[config.mk]
export PLATFORM = ihp-sg13g2
export DESIGN_NAME = ioctl_upload_reader
export DESIGN_NICKNAME = d
export VERILOG_FILES = /design/src/rtl/m72_ioctl_pkg.sv /design/src/rtl/ioctl_word_cache.sv /design/src/rtl/ioctl_upload_reader.sv
export SDC_FILE = /design/constraint.sdc
export NUM_CORES = 1
export LEC_CHECK = 0
export BUFFER_PORTS_ARGS = -buffer_cell sg13g2_buf_2
export CAP_MARGIN = 15
export CORE_MARGIN = 25
export CORE_UTILIZATION = 55
export CTS_CLUSTER_DIAMETER = 60
export DETAILED_ROUTE_END_ITERATION = 10
export PLACE_DENSITY = 0.8
export SLEW_MARGIN = 20
export SYNTH_ARGS = -nofsm -noshare
export SYNTH_HDL_FRONTEND = slang
export SYNTH_HIERARCHICAL = 1
export SYNTH_SLANG_ARGS = --single-unit
[constraint.sdc]
create_clock -name clock -period 2.11 [get_ports clock]
set_input_delay 0.422 -clock clock [delete_from_list [all_inputs] [get_ports clock]]
set_output_delay 0.422 -clock clock [all_outputs]
set_load 0.02 [all_outputs]
[src/rtl/m72_ioctl_pkg.sv]
// ---------------------------------------------------------------------------
// m72_ioctl_pkg
// Shared definitions for the m72 host ioctl path (ROM download decoder and
// NVRAM upload reader).
//   ADDR_W      : width of the host ioctl byte address.
//   IDX_ROM     : ioctl_index used for the ROM download image.
//   IDX_NVRAM   : ioctl_index used for the NVRAM / hiscore upload image.
//   upl_state_t : state encoding of the upload reader FSM.
// ---------------------------------------------------------------------------
package m72_ioctl_pkg;

   localparam int ADDR_W = 25;

   localparam logic [7:0] IDX_ROM   = 8'h00;
   localparam logic [7:0] IDX_NVRAM = 8'h04;

   typedef enum logic [1:0] {
      IDLE  = 2'd0,
      FETCH = 2'd1,
      DRAIN = 2'd2
   } upl_state_t;

endpackage

[src/rtl/ioctl_word_cache.sv]
// ---------------------------------------------------------------------------
// ioctl_word_cache
// One-entry cache of the last 16-bit memory word read for the host, so the
// second byte of a word is served without another memory access.
// Ports:
//   clock, reset_n : clock and asynchronous active-low reset
//   load           : capture load_data under load_tag and mark valid
//   invalidate     : drop the entry (wins over load)
//   load_tag       : word address of the data being loaded
//   load_data      : 16-bit word being loaded
//   lookup_tag     : word address being looked up
//   hit            : entry valid and its tag equals lookup_tag
//   data           : cached word
// ---------------------------------------------------------------------------
module ioctl_word_cache #(
   parameter int AW = 12
) (
   input  logic          clock,
   input  logic          reset_n,
   input  logic          load,
   input  logic          invalidate,
   input  logic [AW-1:0] load_tag,
   input  logic [15:0]   load_data,
   input  logic [AW-1:0] lookup_tag,
   output logic          hit,
   output logic [15:0]   data
);

   logic          valid;
   logic [AW-1:0] tag;

   always_ff @(posedge clock or negedge reset_n) begin
      if (!reset_n) begin
         valid <= 1'b0;
         tag   <= '0;
         data  <= '0;
      end else if (invalidate) begin
         valid <= 1'b0;
      end else if (load) begin
         valid <= 1'b1;
         tag   <= load_tag;
         data  <= load_data;
      end
   end

   assign hit = valid & (tag == lookup_tag);

endmodule

[src/rtl/ioctl_upload_reader.sv]
// ---------------------------------------------------------------------------
// ioctl_upload_reader
// Core-side responder for the host ioctl upload (read-back) path. While the
// host has an upload session open on INDEX, every rising edge of ioctl_rd is
// answered with one byte of a 16-bit memory (little-endian byte order).
//
// Ports:
//   clock, reset_n      : clock and asynchronous active-low reset
//   ioctl_upload        : host upload session active (level)
//   ioctl_index         : host image index
//   ioctl_rd            : host read strobe, acted on at its rising edge
//   ioctl_addr          : host byte address, stable between read strobes
//   ioctl_din           : byte returned to the host
//   ioctl_wait          : host stall; no new ioctl_rd while high
//   mem_req / mem_addr  : memory read request and word address
//   mem_ack / mem_data  : one-cycle acknowledge with the read word
//   upload_active       : registered session-active flag
//   upload_done         : one-cycle pulse when the session ends
//   timeout_err         : sticky, set when a fetch timed out
//   bytes_read          : served reads this session, saturating
//   fsm_state           : current FSM state, for observation
//
// Memory handshake: mem_req rises with mem_addr valid and both are held
// unchanged until the cycle in which mem_ack is high; mem_data is taken in
// that same cycle and mem_req drops on that edge. A request, once issued,
// is always carried to its ack (a timeout or session end only stops the
// host from waiting on it). Only reset drops a request early.
// ---------------------------------------------------------------------------
module ioctl_upload_reader
   import m72_ioctl_pkg::*;
#(
   parameter logic [7:0]  INDEX   = IDX_NVRAM,
   parameter int          AW      = 12,
   parameter logic [15:0] SIZE    = 16'h1000,
   parameter logic [7:0]  FILL    = 8'hFF,
   parameter int          TIMEOUT = 255
) (
   input  logic              clock,
   input  logic              reset_n,
   input  logic              ioctl_upload,
   input  logic [7:0]        ioctl_index,
   input  logic              ioctl_rd,
   input  logic [ADDR_W-1:0] ioctl_addr,
   output logic [7:0]        ioctl_din,
   output logic              ioctl_wait,
   output logic              mem_req,
   output logic [AW-1:0]     mem_addr,
   input  logic              mem_ack,
   input  logic [15:0]       mem_data,
   output logic              upload_active,
   output logic              upload_done,
   output logic              timeout_err,
   output logic [15:0]       bytes_read,
   output logic [1:0]        fsm_state
);

   localparam int TW = $clog2(TIMEOUT + 1);

   upl_state_t    state;
   logic          rd_q;
   logic          sess_q;
   logic          sel_q;
   logic          rd_pend;
   logic [TW-1:0] tmo_cnt;

   logic          sess;
   logic          sess_rise;
   logic          sess_fall;
   logic          rd_rise;
   logic          go;
   logic          out_of_range;
   logic [AW-1:0] word;
   logic          cache_hit;
   logic          hit_eff;
   logic [15:0]   cache_data;
   logic          cache_load;
   logic          cache_inval;
   logic [15:0]   br_base;
   logic [15:0]   br_inc;

   assign sess         = ioctl_upload & (ioctl_index == INDEX);
   assign sess_rise    = sess & ~sess_q;
   assign sess_fall    = ~sess & sess_q;
   assign rd_rise      = ioctl_rd & ~rd_q;
   assign word         = ioctl_addr[AW:1];
   assign out_of_range = (ioctl_addr >= ADDR_W'(SIZE));

   // A read deferred during DRAIN is serviced as if it had just arrived.
   assign go = (state == IDLE) & sess & (rd_rise | rd_pend);

   // A session start invalidates the cache on this same edge, so a read
   // arriving together with the start must not use the old entry.
   assign hit_eff = cache_hit & ~sess_rise;

   // Data acked after the session has ended belongs to a dead session.
   assign cache_load  = (state == FETCH) & mem_ack & ~sess_fall;
   assign cache_inval = sess_rise | sess_fall;

   // Count base is zero on the session-start edge so a read served on that
   // same edge counts as the first byte of the new session.
   assign br_base = sess_rise ? 16'd0 : bytes_read;
   assign br_inc  = (br_base == 16'hFFFF) ? br_base : br_base + 16'd1;

   assign fsm_state = state;

   ioctl_word_cache #(
      .AW(AW)
   ) u_cache (
      .clock      (clock),
      .reset_n    (reset_n),
      .load       (cache_load),
      .invalidate (cache_inval),
      .load_tag   (mem_addr),
      .load_data  (mem_data),
      .lookup_tag (word),
      .hit        (cache_hit),
      .data       (cache_data)
   );

   always_ff @(posedge clock or negedge reset_n) begin
      if (!reset_n) begin
         state         <= IDLE;
         rd_q          <= 1'b0;
         sess_q        <= 1'b0;
         sel_q         <= 1'b0;
         rd_pend       <= 1'b0;
         tmo_cnt       <= '0;
         ioctl_din     <= 8'h00;
         ioctl_wait    <= 1'b0;
         mem_req       <= 1'b0;
         mem_addr      <= '0;
         upload_active <= 1'b0;
         upload_done   <= 1'b0;
         timeout_err   <= 1'b0;
         bytes_read    <= 16'h0000;
      end else begin
         rd_q          <= ioctl_rd;
         sess_q        <= sess;
         upload_active <= sess;
         upload_done   <= sess_fall;
         bytes_read    <= br_base;
         if (sess_rise) begin
            timeout_err <= 1'b0;
         end

         case (state)
            IDLE: begin
               rd_pend    <= 1'b0;
               ioctl_wait <= 1'b0;
               if (go) begin
                  if (out_of_range) begin
                     ioctl_din  <= FILL;
                     bytes_read <= br_inc;
                  end else if (hit_eff) begin
                     ioctl_din  <= ioctl_addr[0] ? cache_data[15:8] : cache_data[7:0];
                     bytes_read <= br_inc;
                  end else begin
                     ioctl_wait <= 1'b1;
                     mem_req    <= 1'b1;
                     mem_addr   <= word;
                     sel_q      <= ioctl_addr[0];
                     tmo_cnt    <= TW'(TIMEOUT);
                     state      <= FETCH;
                  end
               end
            end

            FETCH: begin
               // rd_rise here is a host protocol violation and is ignored.
               if (mem_ack) begin
                  mem_req    <= 1'b0;
                  ioctl_wait <= 1'b0;
                  state      <= IDLE;
                  if (!sess_fall) begin
                     ioctl_din  <= sel_q ? mem_data[15:8] : mem_data[7:0];
                     bytes_read <= br_inc;
                  end
               end else if (sess_fall) begin
                  ioctl_wait <= 1'b0;
                  state      <= DRAIN;
               end else if (tmo_cnt == '0) begin
                  ioctl_din   <= FILL;
                  timeout_err <= 1'b1;
                  bytes_read  <= br_inc;
                  ioctl_wait  <= 1'b0;
                  state       <= DRAIN;
               end else begin
                  tmo_cnt <= tmo_cnt - 1'b1;
               end
            end

            DRAIN: begin
               // A read arriving here is latched and the host is stalled
               // until it has actually been served after the drain.
               if (rd_rise && sess) begin
                  rd_pend    <= 1'b1;
                  ioctl_wait <= 1'b1;
               end
               if (mem_ack) begin
                  mem_req <= 1'b0;
                  state   <= IDLE;
               end
               if (sess_fall) begin
                  rd_pend    <= 1'b0;
                  ioctl_wait <= 1'b0;
               end
            end

            default: begin
               state <= IDLE;
            end
         endcase
      end
   end

endmodule

[ihp-sg13g2_excerpts/config.mk]
# From ihp-sg13g2/config.mk (excerpt)
# The design's config.mk overrides what is set with ?=.
export DONT_USE_CELLS += \
sg13g2_lgcp_1 \
sg13g2_sighold \
sg13g2_slgcp_1 \
sg13g2_dfrbp_2
export CORE_MARGIN ?= 17.5
export PLACE_DENSITY ?= 0.65
export MIN_ROUTING_LAYER    ?= Metal2
export MAX_ROUTING_LAYER    ?= Metal5
[ihp-sg13g2_excerpts/tech.lef]
# From ihp-sg13g2/lef/sg13g2_tech.lef (excerpt)
LAYER Metal1
  TYPE ROUTING ;
  DIRECTION HORIZONTAL ;
  PITCH 0.42 ;
  WIDTH 0.16 ;
END Metal1
LAYER Metal2
  TYPE ROUTING ;
  DIRECTION VERTICAL ;
  PITCH 0.48 ;
  WIDTH 0.20 ;
END Metal2
LAYER Metal3
  TYPE ROUTING ;
  DIRECTION HORIZONTAL ;
  PITCH 0.42 ;
  WIDTH 0.20 ;
END Metal3
LAYER Metal4
  TYPE ROUTING ;
  DIRECTION VERTICAL ;
  PITCH 0.48 ;
  WIDTH 0.20 ;
END Metal4
LAYER Metal5
  TYPE ROUTING ;
  DIRECTION HORIZONTAL ;
  PITCH 0.42 ;
  WIDTH 0.20 ;
END Metal5
# From ihp-sg13g2/lef/sg13g2_stdcell.lef (excerpt)
SITE CoreSite
  CLASS CORE ;
  SIZE 0.48 BY 3.78 ;
END CoreSite
[ihp-sg13g2_excerpts/setRC.tcl]
# From ihp-sg13g2/setRC.tcl (excerpt)
# kohm/um and pF/um, for estimates until the routed wires are extracted.
set_layer_rc -layer Metal2 -resistance 2.53519E-03 -capacitance 1.69121E-04
set_layer_rc -layer Metal3 -resistance 1.54329E-03 -capacitance 1.82832E-04
set_layer_rc -layer Metal4 -resistance 6.31424E-04 -capacitance 1.66454E-04
set_layer_rc -layer Metal5 -resistance 6.84051E-04 -capacitance 8.57431E-05
set_wire_rc -signal -resistance 2.07259E-03 -capacitance 1.73072E-04
set_wire_rc -clock -resistance 2.48603E-03 -capacitance 1.44812E-04
[ihp-sg13g2_excerpts/cells.lib]
/* Excerpt of the cell library that the flow read, with its values unchanged. Cells: for some kinds
   of gate, the type with the most instances after synthesis of run 1. Some cells of the worst setup
   path after layout of run 1 are included. Some of that path's arcs have their delay table, in
   full. Other cells, attributes and tables are omitted. */
/* ihp-sg13g2/lib/sg13g2_stdcell_typ_1p20V_25C.lib */
library (sg13g2_stdcell_typ_1p20V_25C) {
  delay_model : table_lookup;
  capacitive_load_unit (1,pf);
  leakage_power_unit : "1pW";
  time_unit : "1ns";
  voltage_unit : "1V";
  input_threshold_pct_fall : 50;
  input_threshold_pct_rise : 50;
  nom_temperature : 25;
  nom_voltage : 1.2;
  output_threshold_pct_fall : 50;
  output_threshold_pct_rise : 50;
  slew_lower_threshold_pct_fall : 20;
  slew_lower_threshold_pct_rise : 20;
  slew_upper_threshold_pct_fall : 80;
  slew_upper_threshold_pct_rise : 80;
  operating_conditions (sg13g2_stdcell_typ_1p20V_25C) {
    process : 1;
    temperature : 25;
    voltage : 1.2;
  }
  lu_table_template (TIMING_DELAY_7x7ds1) {
    variable_1 : input_net_transition;
    variable_2 : total_output_net_capacitance;
  }
  cell (sg13g2_a21oi_1) {
    area : 9.072;
    cell_leakage_power : 114.477;
    pin (Y) {
      direction : "output";
      function : "!((A1*A2)+B1)";
    }
    pin (A1) {
      direction : "input";
      capacitance : 0.00301392;
    }
    pin (A2) {
      direction : "input";
      capacitance : 0.00304949;
    }
    pin (B1) {
      direction : "input";
      capacitance : 0.00287829;
    }
  }
  cell (sg13g2_dfrbpq_1) {
    area : 48.9888;
    cell_leakage_power : 510.516;
    pin (Q) {
      direction : "output";
      function : "IQ";
      timing () {
        related_pin : "CLK";
        timing_sense : non_unate;
        timing_type : rising_edge;
        cell_rise (TIMING_DELAY_7x7ds1) {
          index_1 ("0.0186, 0.0966, 0.174, 0.3294, 0.6408, 1.263, 2.5074");
          index_2 ("0.001, 0.0234, 0.039, 0.0648, 0.108, 0.18, 0.3");
          values ( \
            "0.156312, 0.221556, 0.264872, 0.336742, 0.456284, 0.655461, 0.98727", \
            "0.193883, 0.259702, 0.303134, 0.374646, 0.494267, 0.693571, 1.02603", \
            "0.219552, 0.28525, 0.328671, 0.400172, 0.519756, 0.718981, 1.05283", \
            "0.258003, 0.323679, 0.367198, 0.438686, 0.558207, 0.75734, 1.0894", \
            "0.313349, 0.378983, 0.422406, 0.494019, 0.613563, 0.812697, 1.14462", \
            "0.389671, 0.455303, 0.498808, 0.570266, 0.689911, 0.889149, 1.22102", \
            "0.492522, 0.55849, 0.601935, 0.673454, 0.793027, 0.992345, 1.32417" \
          );
        }
      }
    }
    pin (CLK) {
      direction : "input";
      capacitance : 0.00276968;
    }
    pin (D) {
      direction : "input";
      capacitance : 0.00141962;
    }
    pin (RESET_B) {
      direction : "input";
      capacitance : 0.00508666;
    }
    ff (IQ,IQN) {
      clear : "RESET_B'";
      clocked_on : "CLK";
      next_state : "D";
    }
  }
  cell (sg13g2_mux2_1) {
    area : 18.144;
    cell_leakage_power : 246.339;
    pin (X) {
      direction : "output";
      function : "(!S*A0)+(S*A1)";
    }
    pin (A0) {
      direction : "input";
      capacitance : 0.00278055;
    }
    pin (A1) {
      direction : "input";
      capacitance : 0.00288461;
    }
    pin (S) {
      direction : "input";
      capacitance : 0.00505031;
    }
  }
  cell (sg13g2_nor4_1) {
    area : 10.8864;
    pin (Y) {
      direction : "output";
      function : "!(A+B+C+D)";
      timing () {
        related_pin : "C";
        timing_sense : negative_unate;
        timing_type : combinational;
        cell_rise (TIMING_DELAY_7x7ds1) {
          index_1 ("0.0186, 0.0966, 0.174, 0.3294, 0.6408, 1.263, 2.5074");
          index_2 ("0.001, 0.0234, 0.039, 0.0648, 0.108, 0.18, 0.3");
          values ( \
            "0.0976314, 0.364548, 0.54786, 0.850522, 1.35733, 2.20188, 3.60953", \
            "0.121566, 0.390387, 0.574334, 0.877756, 1.38513, 2.22972, 3.63807", \
            "0.138547, 0.414868, 0.598958, 0.902999, 1.41077, 2.25563, 3.66303", \
            "0.163263, 0.464243, 0.65016, 0.954189, 1.46602, 2.3075, 3.71508", \
            "0.196513, 0.553397, 0.750414, 1.06015, 1.56927, 2.41505, 3.82401", \
            "0.248166, 0.692321, 0.918785, 1.25439, 1.78005, 2.62844, 4.03674", \
            "0.331906, 0.897811, 1.17703, 1.5711, 2.1554, 3.04668, 4.46944" \
          );
        }
      }
    }
    pin (A) {
      direction : "input";
      capacitance : 0.00298675;
    }
    pin (B) {
      direction : "input";
      capacitance : 0.003003;
    }
    pin (C) {
      direction : "input";
      capacitance : 0.00297233;
    }
    pin (D) {
      direction : "input";
      capacitance : 0.00283259;
    }
  }
  cell (sg13g2_o21ai_1) {
    area : 9.072;
    cell_leakage_power : 126.64;
    pin (Y) {
      direction : "output";
      function : "!((A1+A2)*B1)";
      timing () {
        related_pin : "A2";
        timing_sense : negative_unate;
        timing_type : combinational;
        cell_rise (TIMING_DELAY_7x7ds1) {
          index_1 ("0.0186, 0.0966, 0.174, 0.3294, 0.6408, 1.263, 2.5074");
          index_2 ("0.001, 0.0234, 0.039, 0.0648, 0.108, 0.18, 0.3");
          values ( \
            "0.0584838, 0.216364, 0.323736, 0.501108, 0.797254, 1.29094, 2.11355", \
            "0.0878974, 0.251992, 0.359716, 0.537206, 0.834034, 1.32767, 2.1505", \
            "0.108542, 0.286795, 0.394957, 0.572486, 0.869307, 1.3633, 2.186", \
            "0.138326, 0.351492, 0.466028, 0.646014, 0.942668, 1.43697, 2.25916", \
            "0.182284, 0.454787, 0.590403, 0.787454, 1.09313, 1.58775, 2.4096", \
            "0.246029, 0.602823, 0.773941, 1.01491, 1.36082, 1.8818, 2.7062", \
            "0.341258, 0.812032, 1.03885, 1.34698, 1.78162, 2.39048, 3.28783" \
          );
        }
      }
    }
    pin (A1) {
      direction : "input";
      capacitance : 0.00337155;
    }
    pin (A2) {
      direction : "input";
      capacitance : 0.0033406;
    }
    pin (B1) {
      direction : "input";
      capacitance : 0.00320963;
    }
  }
}
# ---- Word-level counts from Yosys, hierarchy flattened
# Cells that the tools add are included.
dict set report op_classes {
  addsub 2
  order_cmp 1
  eq_ne 17
  n_mux 57
  bitwise 20
  reduce_logical 17
}
# operator count
set ops {}
lappend ops {{2-to-1 mux 16 bit} 9}
lappend ops {{2-to-1 mux 8 bit} 15}
lappend ops {{one-hot mux 16 bit (2 select lines)} 1}
lappend ops {{one-hot mux 8 bit (2 select lines)} 2}
lappend ops {{>= comparator 25 x 13 -> 1 bit, second input constant} 1}
lappend ops {{2-to-1 mux 1 bit} 19}
lappend ops {{adder 16 x 1 -> 16 bit, second input constant} 1}
lappend ops {{equality test 16 bit, second input constant} 1}
lappend ops {{AND reduction 5 bit} 3}
lappend ops {{2-to-1 mux 2 bit} 7}
lappend ops {{inequality test 2 bit, second input constant} 7}
lappend ops {{equality test 12 bit} 1}
lappend ops {{AND 1 bit} 10}
lappend ops {{equality test 8 x 3 -> 1 bit, second input constant} 1}
lappend ops {{logical NOT 8 bit} 1}
lappend ops {{NOT 1 bit} 8}
lappend ops {{nonzero test 2 bit} 4}
lappend ops {{subtractor 8 x 1 -> 8 bit, second input constant} 1}
lappend ops {{AND reduction 7 bit} 1}
lappend ops {{inequality test 3 bit, second input constant} 2}
lappend ops {{one-hot mux 2 bit (3 select lines)} 1}
lappend ops {{inequality test 4 x 3 -> 1 bit, second input constant} 1}
lappend ops {{one-hot mux 1 bit (2 select lines)} 2}
lappend ops {{AND reduction 2 bit} 2}
lappend ops {{12 further kinds} 13}
dict set report totals {
  register_bits 83
  in_bits 54
  out_inout_bits 43
  word_cells 130
}

# ---- Depth between registers and ports, before layout
# Gate-level depths: netlist of run 1.
dict set report depth {
  depth_word 10
  ltp_mapped 10
}

# ---- By module
# The synthesis of run 1 kept the hierarchy.
# mod instances cells_each area_each_um2
set modules_own_cells {}
lappend modules_own_cells {ioctl_upload_reader 1 380 5842.2}
lappend modules_own_cells {ioctl_word_cache 1 80 2307.9}

# ---- Worst setup path before layout of run 1
# No wires, ideal clock.
dict set report synth_path {
  kind {input to register}
  startpoint {in ioctl_index[1]}
  endpoint {reg tmo_cnt[1]}
  arrival_time_ns 1.652
  setup_slack_ns 0.336
  cell_stages 7
  n_path_buf 1
  cell_sequence {nor4_2 -> nand4_1 -> buf_2 -> nor4_2 -> o21ai_1 -> nor2_1 -> mux2_1}
}
dict set report synth_between {
  elab_chain_len 7
  word_cells_on_any_way 13
}
# element line_no
set synth_lines {}
lappend synth_lines {{start, declared} ioctl_upload_reader.sv:41} ;# input logic [7:0] ioctl_index,
lappend synth_lines {{equality test 8 x 3 -> 1 bit *} ioctl_upload_reader.sv:81} ;# assign sess = ioctl_upload & (ioctl_index == INDEX);
lappend synth_lines {{AND 1 bit *} ioctl_upload_reader.sv:81}
lappend synth_lines {{AND 1 bit} ioctl_upload_reader.sv:82} ;# assign sess_rise = sess & ~sess_q;
lappend synth_lines {{NOT 1 bit} ioctl_upload_reader.sv:93} ;# assign hit_eff = cache_hit & ~sess_rise;
lappend synth_lines {{AND 1 bit} ioctl_upload_reader.sv:93}
lappend synth_lines {{inequality test 2 bit (no source line)} -}
lappend synth_lines {{AND reduction 7 bit (no source line) *} -}
lappend synth_lines {{end signal, assigned} ioctl_upload_reader.sv:162} ;# tmo_cnt <= TW'(TIMEOUT);
lappend synth_lines {{end signal, assigned} ioctl_upload_reader.sv:188} ;# tmo_cnt <= tmo_cnt - 1'b1;
lappend synth_lines {{end, declared} ioctl_upload_reader.sv:64} ;# logic [TW-1:0] tmo_cnt;
# Every way passes the cells marked *; elsewhere a longest branch is shown, timed or not.
# A chain may end at the register's enable or synchronous reset.

# ---- Final worst setup path of run 1
dict set report layout_path {
  startpoint {reg bytes_read[2]}
  endpoint {reg bytes_read[1]}
}
dict set report layout_between {
  elab_chain_len 7
  word_cells_on_any_way 11
}
# element line_no
set layout_lines {}
lappend layout_lines {{start, declared} ioctl_upload_reader.sv:53} ;# output logic [15:0] bytes_read,
lappend layout_lines {{start signal, assigned} ioctl_upload_reader.sv:141} ;# bytes_read <= br_base;
lappend layout_lines {{start signal, assigned} ioctl_upload_reader.sv:153} ;# bytes_read <= br_inc;
lappend layout_lines {{start signal, assigned} ioctl_upload_reader.sv:156} ;# bytes_read <= br_inc;
lappend layout_lines {{2-to-1 mux 16 bit *} ioctl_upload_reader.sv:101} ;# assign br_base = sess_rise ? 16'd0 : bytes_read;
lappend layout_lines {{equality test 16 bit *} ioctl_upload_reader.sv:102} ;# assign br_inc = (br_base == 16'hFFFF) ? br_base : br_base + 16'd1;
lappend layout_lines {{2-to-1 mux 16 bit *} ioctl_upload_reader.sv:102}
lappend layout_lines {{2-to-1 mux 16 bit (on tied branches)} {ioctl_upload_reader.sv:181, ioctl_upload_reader.sv:154}}
lappend layout_lines {{2-to-1 mux 16 bit (on tied branches)} {ioctl_upload_reader.sv:178, ioctl_upload_reader.sv:151}}
lappend layout_lines {{2-to-1 mux 16 bit (on tied branches)} {ioctl_upload_reader.sv:170, ioctl_upload_reader.sv:150}}
lappend layout_lines {{one-hot mux 16 bit (2 select lines) *} ioctl_upload_reader.sv:146} ;# case (state)
# Marked as above.

# ---- Cells and area after synthesis of run 1, for the excerpt's cell types
# cell count total_area_um2
set synth_cells_by_type {}
lappend synth_cells_by_type {dfrbpq_1 83 4066.1}
lappend synth_cells_by_type {o21ai_1 49 444.5}
lappend synth_cells_by_type {mux2_1 34 616.9}
lappend synth_cells_by_type {a21oi_1 33 299.4}
lappend synth_cells_by_type {nor4_1 13 141.5}
lappend synth_cells_by_type {{types not in the excerpt (26)} 248 2581.7}
lappend synth_cells_by_type {{all cells} 460 8150.1}

# ---- Cell delays on the worst setup path of the routed design of run 1
# Extracted parasitics: loads include the wires, and delays are computed at the effective capacitance, not at the whole load.
dict set report layout_launch {
  kind {register to register}
  launch_clock_arrival_ns 0.3421
}
# cell pins edge_in_out input_wire_delay_ns input_transition_ns output_load_pF arc_delay_ns t_out_ns
set layout_arcs {}
lappend layout_arcs {dfrbpq_1 {CLK -> Q} {rise -> rise} 0.0000 0.0415 0.0389 0.2753 0.6174}
lappend layout_arcs {nand3_1 {C -> Y} {rise -> fall} 0.0006 0.1627 0.0246 0.2536 0.8717}
lappend layout_arcs {nor2_1 {B -> Y} {fall -> rise} 0.0002 0.2269 0.0062 0.1178 0.9896}
lappend layout_arcs {nand4_1 {D -> Y} {rise -> fall} 0.0000 0.1022 0.0086 0.1717 1.1613}
lappend layout_arcs {nor4_1 {C -> Y} {fall -> rise} 0.0001 0.1398 0.0237 0.4072 1.5686}
lappend layout_arcs {a221oi_1 {A2 -> Y} {rise -> fall} 0.0006 0.4377 0.0061 0.1993 1.7684}
lappend layout_arcs {o21ai_1 {A2 -> Y} {fall -> rise} 0.0001 0.1357 0.0048 0.1274 1.8959}
lappend layout_arcs {a21o_1 {A1 -> X} {rise -> rise} 0.0000 0.0980 0.0038 0.1260 2.0220}
dict set report layout_capture {
  arrival_time_ns 2.0221
  required_time_ns 2.3385
  setup_slack_ns 0.3165
}

==> results of run 1 <==
## cell type report
class | instances | area share, %
sequential | 83 | 42.3
clock inverter | 13 | 0.736
multi-input combinational | 345 | 39.3
inverter | 12 | 0.679
clock buffer | 17 | 4.07
timing repair buffer | 147 | 13.0
## cells in the final DEF, fill, tap and decap left out, drive strengths merged
| cell type | netlist | routed |
|---|---|---|
| buf | 20 | 164 |
| dfrbpq | 83 | 83 |
| o21ai | 49 | 49 |
| mux2 | 42 | 42 |
| a21oi | 33 | 33 |
| nor2 | 32 | 32 |
| nand2 | 27 | 27 |
| inv | 12 | 25 |
| nand2b | 25 | 25 |
| a21o | 19 | 19 |
| nand3 | 16 | 16 |
| nor4 | 15 | 15 |
| xnor2 | 13 | 13 |
| nand4 | 12 | 12 |
| a221oi | 12 | 12 |
| and2 | 10 | 10 |
| nor3 | 9 | 9 |
| nor2b | 9 | 9 |
| a22oi | 5 | 5 |
| or4 | 4 | 4 |
| or3 | 4 | 4 |
| and4 | 3 | 3 |
| or2 | 2 | 2 |
| nand3b | 2 | 2 |
| xor2 | 2 | 2 |
## how the worst max path moves through the flow
stage                    from             end  slack [ns]  depth (start not counted)
5_1_grt            tmo_cnt[0]  bytes_read[12]        0.19                          7
4_1_cts         bytes_read[2]   bytes_read[1]        0.41                          7
3_3_place_gp   ioctl_index[1]  u_cache/tag[7]        0.19                          9
2_1_floorplan  ioctl_index[1]      tmo_cnt[1]        0.34                          7
3_5_place_dp    ioctl_addr[3]    ioctl_din[5]        0.13                         11
6_report        bytes_read[2]   bytes_read[1]        0.32                          7
## metrics by stage
stage,power [mW],setup WS [ns],std cells
floorplan,2.41,0.336,460
global placement,2.53,0.189,587
detailed placement,2.55,0.135,587
CTS,3.56,0.406,617
global route,3.66,0.191,617
finish,3.55,0.316,617
## registers in the layout, summed over array words and instances (netlist names), 2 cells and up
signal / cells
bytes_read: 16
u_cache/data: 16
mem_addr: 12
u_cache/tag: 12
ioctl_din: 8
tmo_cnt: 8
fsm_state: 2
## cell usage after synthesis
master	instances	share of area, %
dfrbpq_1	83	50
o21ai_1	49	5.5
mux2_1	34	7.6
a21oi_1	33	3.7
nor2_1	32	2.8
nand2_1	27	2.4
nand2b_1	25	2.8
a21o_1	19	3.0
nand3_1	16	1.8
buf_1	15	1.3
nor4_1	13	1.7
xnor2_1	13	2.3
a221oi_1	12	2.1
inv_1	12	0.80
nand4_1	12	1.6
and2_1	10	1.1
nor3_1	9	1.0
mux2_2	8	2.0
nor2b_1	8	0.89
a22oi_1	5	0.67
or3_1	4	0.62
or4_1	4	0.71
and4_1	3	0.53
buf_16	2	1.1
buf_2	2	0.22
nand3b_1	2	0.31
nor4_2	2	0.53
or2_1	2	0.22
xor2_1	2	0.36
buf_8	1	0.29
nor2b_2	1	0.16
## cell families (layout without fill, tap and decap cells)
family / after synthesis / in the layout / share of synthesized area [%]
AO/OA/AOI/OAI: 118 / 118 / 14.9
XOR/XNOR: 15 / 15 / 2.67
buffers and inverters: 32 / 189 / 3.76
flip-flops: 83 / 83 / 49.9
multiplexers: 42 / 42 / 9.53
AND/OR/NAND/NOR: 170 / 170 / 19.3
## worst register-to-register path, delay by kind of cell (launching register included)
family          cells  stage delay, ns
flops               1            0.28
simple gates        4            0.95
compound gates      3            0.46
## where the power goes
part	switching (mW)	total, mW	internal, mW
logic	0.148	0.280	0.132
clock network	0.432	1.02	0.590
registers	0.0492	2.25	2.20
## layer usage
layer   vias up  part of all wire (%)
Metal1     2042                     -
Metal2     1910                    51
Metal3      159                    44
Metal4        2                   5.1
Metal5        -                 0.049
==> impl_metrics.py, run 1 <==
metrics = {
    "place": {
        "portBuffers": 96,
        "place_area_um2": 9160,
        "hpwl_um": 14300,
        "place_congestion": 0.585,
    },
    "clocking": {
        "clock_latency_ns": 0.34,
        "cts_tree": "built",
        "ctsHoldBuffers": 0,
        "cts_root_buffer": "buf_4",
        "clock_sinks": 83,
        "clockBufferDepth": 2,
        "cts_buffers": 17,
        "path_clk_slew_ns": 0.04,
        "postCtsSetupBuffers": 0,
        "htreeDepth": 4,
        "cts_resized": 0,
    },
    "critical_path": {
        "worstReg2RegEnd": "bytes_read[1]",
        "critPathKind": "reg -> reg",
        "cp-end-kind": "flop",
        "r2r-start": "bytes_read[2]",
        "cp.required_ns": 2.34,
        "rr_worst_depth": 7,
        "critPathMaxFanout": 7,
        "ff2ff_setup_slack_ns": 0.32,
        "crit_slowest_cell": "nor4_1",
        "cpPeakStageDelay_ns": 0.41,
        "worst-path-buf-inv": 0,
        "crit_family": "simple AND/OR/NAND/NOR gates",
        "crit_chain": "nand3_1, nor2_1, nand4_1, nor4_1, a221oi_1, o21ai_1, a21o_1",
        "worst_setup_path_start_kind": "flop",
        "worstPathArrival_ns": 2.02,
    },
    "min_path": {
        "min_to": "rd_q",
        "hold_depth": 1,
        "holdCritPathClass": "in -> reg",
        "min_from": "ioctl_rd",
    },
    "routing": {
        "dr.first_iter.drc_count": 299,
        "wl_metal2_um": 9260,
        "wl_um": 18200,
        "drc": 0,
        "vias_per_cell": 6.67,
        "wl_metal3_um": 7990,
        "via_count": 4113,
        "antenna_left": 0,
        "dr.pass1.iters": 4,
        "wl_metal4_um": 935,
        "wire_per_inst_um": 29.5,
    },
    "floorplanning": {
        "fp-row-count": 31,
        "dieArea_um2": 29500,
        "taps": 0,
        "die_h_um": 172,
        "io_pins": 97,
        "dieWidth_um": 172,
        "design.core.area_um2": 14200,
        "initial_core_util_pct": 57.5,
    },
    "status": {
        "status": "complete, but fails checks",
        "violations": "max-fanout violations",
    },
    "sta": {
        "fin_hold_ws_ns": 0.181,
        "skew_ns": 0.00925,
        "drv_fanout": 1,
        "finalCriticalPeriod_ns": 1.79,
        "worstMarginPinSlew_ns": 0.438,
        "maxSlewViolCount": 0,
        "fin_crit_sh_pct": 85.0,
        "fin_setup_tns_ns": 0,
        "fmax_mhz": 558,
        "setup_viol": 0,
        "rsz0062_at_grt": "no",
        "relSlewSlack_pct": 82.5,
        "hold_viol_final": 0,
    },
    "yosys": {
        "synth.avg_cell_area_um2": 17.7,
        "netlist_area_um2": 8150,
        "yosysUniqueCellTypes": 31,
        "synth.net_count": 514,
        "ys_ff_latch": 83,
        "seq_area_frac_synth_pct": 49.9,
        "yosys_warnings": 4,
        "syn_inst": 460,
    },
    "pwr": {
        "power_density_nw_per_um2": 369,
        "ir_worst_vdd_mv": 5.96,
        "power_leakage_nw": 339,
    },
    "cells_and_area": {
        "drive_gt1_share_pct": 20.6,
        "final_area_um2": 9620,
        "ff_latch_area_um2": 4070,
        "antenna_cells": 0,
        "area_delta_synth_final_pct": 18.0,
        "final_util_pct": 67.9,
        "n_fill_cell": 702,
        "nNetsFinal": 660,
        "multi_input_area_um2": 3780,
    },
    "global_routing": {
        "globalRoutemetal2Util_pct": 21.1,
        "grt_overflow": 0,
        "metal3_usage_pct": 13.3,
        "grt_use_total_pct": 8.41,
        "grt_max_degree": 17,
        "grt_pass1_vias": 4174,
        "globalRoutemetal4Util_pct": 0.155,
        "grt_pass1_wl_um": 28000,
        "busiest_layer": "Metal2",
        "antenna_found_initial": 0,
    },
    "job": {
        "drv_cap": 0,
    },
}
Note: power is estimated with default switching activity, not from simulation.
==> run 2: changes to the inputs <==
- CORE_UTILIZATION: 55 -> 48
- PLACE_DENSITY: 0.8 -> 0.71
==> run 2 against run 1 <==
Effect of this change: the run still ends with max-fanout violations unresolved; routed wire length shrank 2.0%; sequential power about the same; worst hold slack better by 0.0065 ns; maximum frequency rose by 2.4%; via count shrank 3.2%; worst setup slack improved by 0.042 ns; design area about the same; non-clock buffer count fell by 1.
==> impl_metrics.py, run 2 (synthesized netlist as in run 1, its figures left out) <==
metrics = {
    "status": {
        "status": "complete, but fails checks",
        "violations": "max-fanout violations",
    },
    "routing": {
        "vias_per_cell": 6.46,
        "dr.pass1.iters": 4,
        "antenna_left": 0,
        "wl_metal2_um": 9730,
        "drc": 0,
        "wire_per_inst_um": 28.9,
        "wl_metal3_um": 7650,
        "via_count": 3981,
        "wl_metal4_um": 451,
        "dr.first_iter.drc_count": 271,
        "wl_um": 17800,
    },
    "global_routing": {
        "antenna_found_initial": 0,
        "grt_pass1_vias": 4042,
        "grt_pass1_wl_um": 27800,
        "grt_overflow": 0,
        "grt_use_total_pct": 7.35,
        "grt_max_degree": 17,
    },
    "pwr": {
        "power_density_nw_per_um2": 369,
        "power_frac_seq_pct": 63.0,
        "finalPower_mw": 3.55,
        "p_sw_mw": 0.629,
        "ir_worst_vdd_mv": 5.21,
        "intPower_mw": 2.92,
        "clockPowerShare_pct": 28.8,
        "power_switching_share_pct": 17.7,
        "p_comb_share_pct": 8.1,
        "power_leakage_nw": 495,
    },
    "floorplanning": {
        "design.core.area_um2": 16700,
        "initial_core_util_pct": 48.9,
        "taps": 0,
        "io_pins": 97,
        "dieArea_um2": 32500,
        "dieWidth_um": 180,
        "die_h_um": 180,
        "fp-row-count": 34,
    },
    "critical_path": {
        "worst-path-buf-inv": 1,
        "crit_family": "simple AND/OR/NAND/NOR gates",
        "cp-end-kind": "flop",
        "critPathKind": "reg -> reg",
        "cpPeakStageDelay_ns": 0.36,
        "crit_chain": "buf_1, nand3_1, nor2_1, nand4_1, nor4_1, a221oi_1, o21ai_1, a21o_1",
        "worstPathArrival_ns": 1.96,
        "worst_setup_path_start_kind": "flop",
        "cp.required_ns": 2.32,
        "critPathMaxFanout": 6,
        "crit_slowest_cell": "nor4_1",
    },
    "sta": {
        "setup_viol": 0,
        "fmax_mhz": 571,
        "finalWorstSetupSlack_ns": 0.359,
        "relSlewSlack_pct": 84.1,
        "hold_viol_final": 0,
        "worstMarginPinSlew_ns": 0.400,
        "fin_setup_tns_ns": 0,
        "maxSlewViolCount": 0,
        "fin_hold_ws_ns": 0.187,
        "drv_fanout": 1,
        "rsz0062_at_grt": "no",
        "fin_crit_sh_pct": 83.0,
        "skew_ns": 0.00626,
        "finalCriticalPeriod_ns": 1.75,
    },
    "clocking": {
        "clock_latency_ns": 0.33,
        "cts_buffers": 17,
        "ctsHoldBuffers": 0,
        "cts_root_buffer": "buf_4",
        "path_clk_slew_ns": 0.03,
        "cts_resized": 0,
        "clock_sinks": 83,
        "htreeDepth": 4,
        "postCtsSetupBuffers": 0,
        "clockBufferDepth": 2,
        "cts_tree": "built",
    },
    "cells_and_area": {
        "final_area_um2": 9620,
        "final_util_pct": 57.8,
        "final_common_cell": "buf_2",
        "n_fill_cell": 900,
        "reg_top3": "bytes_read (16), u_cache/data (16)",
        "nNetsFinal": 659,
        "drive_gt1_share_pct": 21.4,
        "antenna_cells": 0,
        "layout_common_cells": "104 x buf_2, 83 x dfrbpq_1, 49 x o21ai_1",
        "finalNonFillerCells": 616,
        "area_delta_synth_final_pct": 18.0,
    },
    "place": {
        "place_congestion": 0.501,
        "dp.cells": 586,
        "hpwl_um": 14000,
        "portBuffers": 96,
        "place_area_um2": 9160,
        "preCtsSetupSlack_ns": 0.138,
    },
    "job": {
        "drv_cap": 0,
    },
    "min_path": {
        "holdCritPathClass": "in -> reg",
    },
}
[run 2: cell count changes in the layout (fill, tap and decap cells not counted), sizes merged]
cell / delta
buf: -1
[run 2: path summary, 6_finish.rpt]
kind | from | end | slack (ns) | depth (start not counted)
max | bytes_read[5] | bytes_read[1] | 0.36 | 8
min | ioctl_rd | rd_q | 0.19 | 1
max reg2reg | bytes_read[5] | bytes_read[1] | 0.36 | 8
min reg2reg | mem_addr[11] | mem_addr[11] | 0.29 | 1
max in group asynchronous | reset_n | rd_pend | 1.24 | 4
min in group asynchronous | reset_n | mem_addr[8] | 0.32 | 1
[run 2: cell type report]
| class | instances | area, µm² | area share [%] |
|---|---|---|---|
| clock buffers | 17 | 392 | 4.07 |
| clock inverters | 13 | 70.8 | 0.736 |
| inverters | 12 | 65.3 | 0.679 |
| multi-input cells | 345 | 3780 | 39.3 |
| flip-flops and latches | 83 | 4070 | 42.3 |
| repair buffers | 146 | 1250 | 13.0 |
[run 2: power groups by stage]
stage          registers (mW)  logic [mW]  clock network (mW)
2_1_floorplan            2.28       0.129                   0
3_5_place_dp             2.26       0.288                   0
5_1_grt                  2.25       0.316                1.11
6_report                 2.24       0.288                1.02
3_3_place_gp             2.26       0.283                   0
4_1_cts                  2.24       0.290                1.04
[run 2: worst register-to-register path: stages (launching register included)]
cell      delay [ns]
dfrbpq_1        0.19
buf_1           0.16
nand3_1         0.11
nor2_1          0.20
nand4_1         0.18
nor4_1          0.36
a221oi_1        0.18
o21ai_1         0.12
a21o_1          0.13
[run 2: per-layer routing]
| layer | share of wire, % | GRT usage (%) | vias up |
|---|---|---|---|
| Metal1 | - | - | 2037 |
| Metal2 | 55 | 19.0 | 1851 |
| Metal4 | 2.5 | 0 | 0 |
| Metal5 | 0 | 0 | - |
| Metal3 | 43 | 11.2 | 93 |
==> run 3: changes to the inputs <==
- clock period: 2.11 -> 1.8 ns (I/O delays scaled with it)
==> run 3 against run 2 <==
Effect of this change: the flow still finishes with violations (max-fanout violations); clock-buffer cell count stayed put; power increased by 18%; die area is the same; worst setup slack lost 0.27 ns; clock skew decreased by 0.00098 ns; design area grew 1.6%; utilization increased by 0.90 points; critical path type unchanged.
==> impl_metrics.py, run 3 (synthesized netlist as in run 1, its figures left out) <==
metrics = {
    "global_routing": {
        "busiest_layer": "Metal2",
        "grt_use_total_pct": 7.55,
        "grt_pass1_vias": 4228,
        "grt_max_degree": 17,
        "metal3_usage_pct": 11.3,
        "antenna_found_initial": 0,
        "grt_overflow": 0,
        "globalRoutemetal4Util_pct": 0.0811,
        "globalRoutemetal2Util_pct": 19.8,
        "grt_pass1_wl_um": 28800,
    },
    "clocking": {
        "postCtsSetupBuffers": 0,
        "cts_resized": 0,
        "cts_root_buffer": "buf_4",
        "clockBufferDepth": 2,
        "htreeDepth": 4,
        "clock_latency_ns": 0.33,
        "clock_sinks": 83,
        "path_clk_slew_ns": 0.04,
        "ctsHoldBuffers": 0,
        "cts_buffers": 17,
        "cts_tree": "built",
    },
    "sta": {
        "worstMarginPinSlew_ns": 0.403,
        "relSlewSlack_pct": 83.9,
        "fmax_mhz": 585,
        "maxSlewViolCount": 0,
        "rsz0062_at_grt": "no",
        "finalWorstSetupSlack_ns": 0.0905,
        "fin_hold_ws_ns": 0.120,
        "hold_viol_final": 0,
        "skew_ns": 0.00528,
        "drv_fanout": 1,
        "finalCriticalPeriod_ns": 1.71,
        "setup_viol": 0,
        "fin_crit_sh_pct": 95.0,
    },
    "critical_path": {
        "cp.required_ns": 2.02,
        "ff2ff_setup_slack_ns": 0.09,
        "worst-path-buf-inv": 0,
        "cpPeakStageDelay_ns": 0.41,
        "rr_worst_depth": 7,
        "r2r-start": "bytes_read[2]",
        "critPathMaxFanout": 7,
        "worstPathArrival_ns": 1.93,
        "cp-end-kind": "flop",
        "critPathKind": "reg -> reg",
        "crit_family": "simple AND/OR/NAND/NOR gates",
        "worst_setup_path_start_kind": "flop",
        "crit_chain": "nand4_1, nor4_1, nand4_1, nand2b_1, a22oi_1, nor4_1, a21o_1",
        "worstReg2RegEnd": "bytes_read[2]",
        "crit_slowest_cell": "nand4_1",
    },
    "place": {
        "place_congestion": 0.506,
        "portBuffers": 96,
        "preCtsSetupSlack_ns": -0.0941,
        "hpwl_um": 14600,
        "dp.cells": 605,
    },
    "cells_and_area": {
        "antenna_cells": 0,
        "final_common_cell": "buf_2",
        "nNetsFinal": 678,
        "reg_top3": "bytes_read (16), u_cache/data (16)",
        "multi_input_area_um2": 3780,
        "final_util_pct": 58.7,
        "ff_latch_area_um2": 4070,
        "finalNonFillerCells": 635,
        "n_fill_cell": 928,
        "layout_common_cells": "104 x buf_2, 83 x dfrbpq_1, 60 x buf_1",
        "drive_gt1_share_pct": 21.1,
        "area_delta_synth_final_pct": 19.9,
    },
    "pwr": {
        "power_leakage_nw": 480,
        "power_density_nw_per_um2": 428,
        "ir_worst_vdd_mv": 6.91,
    },
    "min_path": {
        "min_from": "ioctl_rd",
        "holdCritPathClass": "in -> reg",
        "hold_depth": 1,
        "min_to": "rd_q",
    },
    "floorplanning": {
        "initial_core_util_pct": 48.9,
        "dieArea_um2": 32500,
        "fp-row-count": 34,
        "die_h_um": 180,
        "io_pins": 97,
        "taps": 0,
        "design.core.area_um2": 16700,
        "dieWidth_um": 180,
    },
    "status": {
        "violations": "max-fanout violations",
        "status": "complete, but fails checks",
    },
    "job": {
        "drv_cap": 0,
    },
    "routing": {
        "antenna_left": 0,
        "wl_um": 18300,
        "dr.first_iter.drc_count": 230,
        "drc": 0,
        "wire_per_inst_um": 28.8,
        "vias_per_cell": 6.47,
        "dr.pass1.iters": 6,
        "via_count": 4107,
    },
}
[run 3: cell types whose count changed in the layout (fill, tap and decap cells not counted)]
cell	change
a21oi_1	-1
a21oi_2	+1
buf_1	+18
buf_4	+1
[run 3: area by class of cell]
class | instances | share of cell area, %
clock inverters | 13 | 0.724
clock buffers | 17 | 4.01
multi-input cells | 345 | 38.7
inverters | 12 | 0.669
flip-flops and latches | 83 | 41.6
repair buffers | 165 | 14.3
[run 3: where the power goes]
group          switching [mW]  total, mW  internal [mW]
registers              0.0496       2.62           2.57
logic                   0.181      0.341          0.160
clock network           0.522       1.21          0.692
total                   0.753       4.18           3.43
[run 3: worst max path at each step]
stage	slack, ns	depth (start not counted)	from	to
floorplan	0.09	7	ioctl_index[1]	tmo_cnt[1]
global placement	-0.08	10	ioctl_addr[12]	bytes_read[9]
detailed placement	-0.09	10	ioctl_addr[12]	bytes_read[9]
CTS	0.1	9	u_cache/tag[11]	ioctl_din[4]
global route	0.01	7	bytes_read[2]	bytes_read[2]
finish	0.09	7	bytes_read[2]	bytes_read[2]
[run 3: layer usage]
layer	wire length [µm]	vias up
Metal4	543	0
Metal1	-	2079
Metal2	10100	1911
Metal3	7720	117
Metal5	0	-
[run 3: worst reg2reg max path: cells and delay by family (launching register included)]
kind | cells | stage delay (ns)
flops | 1 | 0.27
compound gates | 2 | 0.20
simple gates | 5 | 1.13
[run 3: through the flow]
step | setup TNS, ns | total power [mW] | instance area (µm²)
final | 0 | 4.18 | 9770
after global placement | -0.349 | 2.98 | 9300
after detailed placement | -0.865 | 2.99 | 9300
after floorplan | 0 | 2.82 | 8150
after global routing | 0 | 4.33 | 9770
after CTS | 0 | 4.21 | 9770
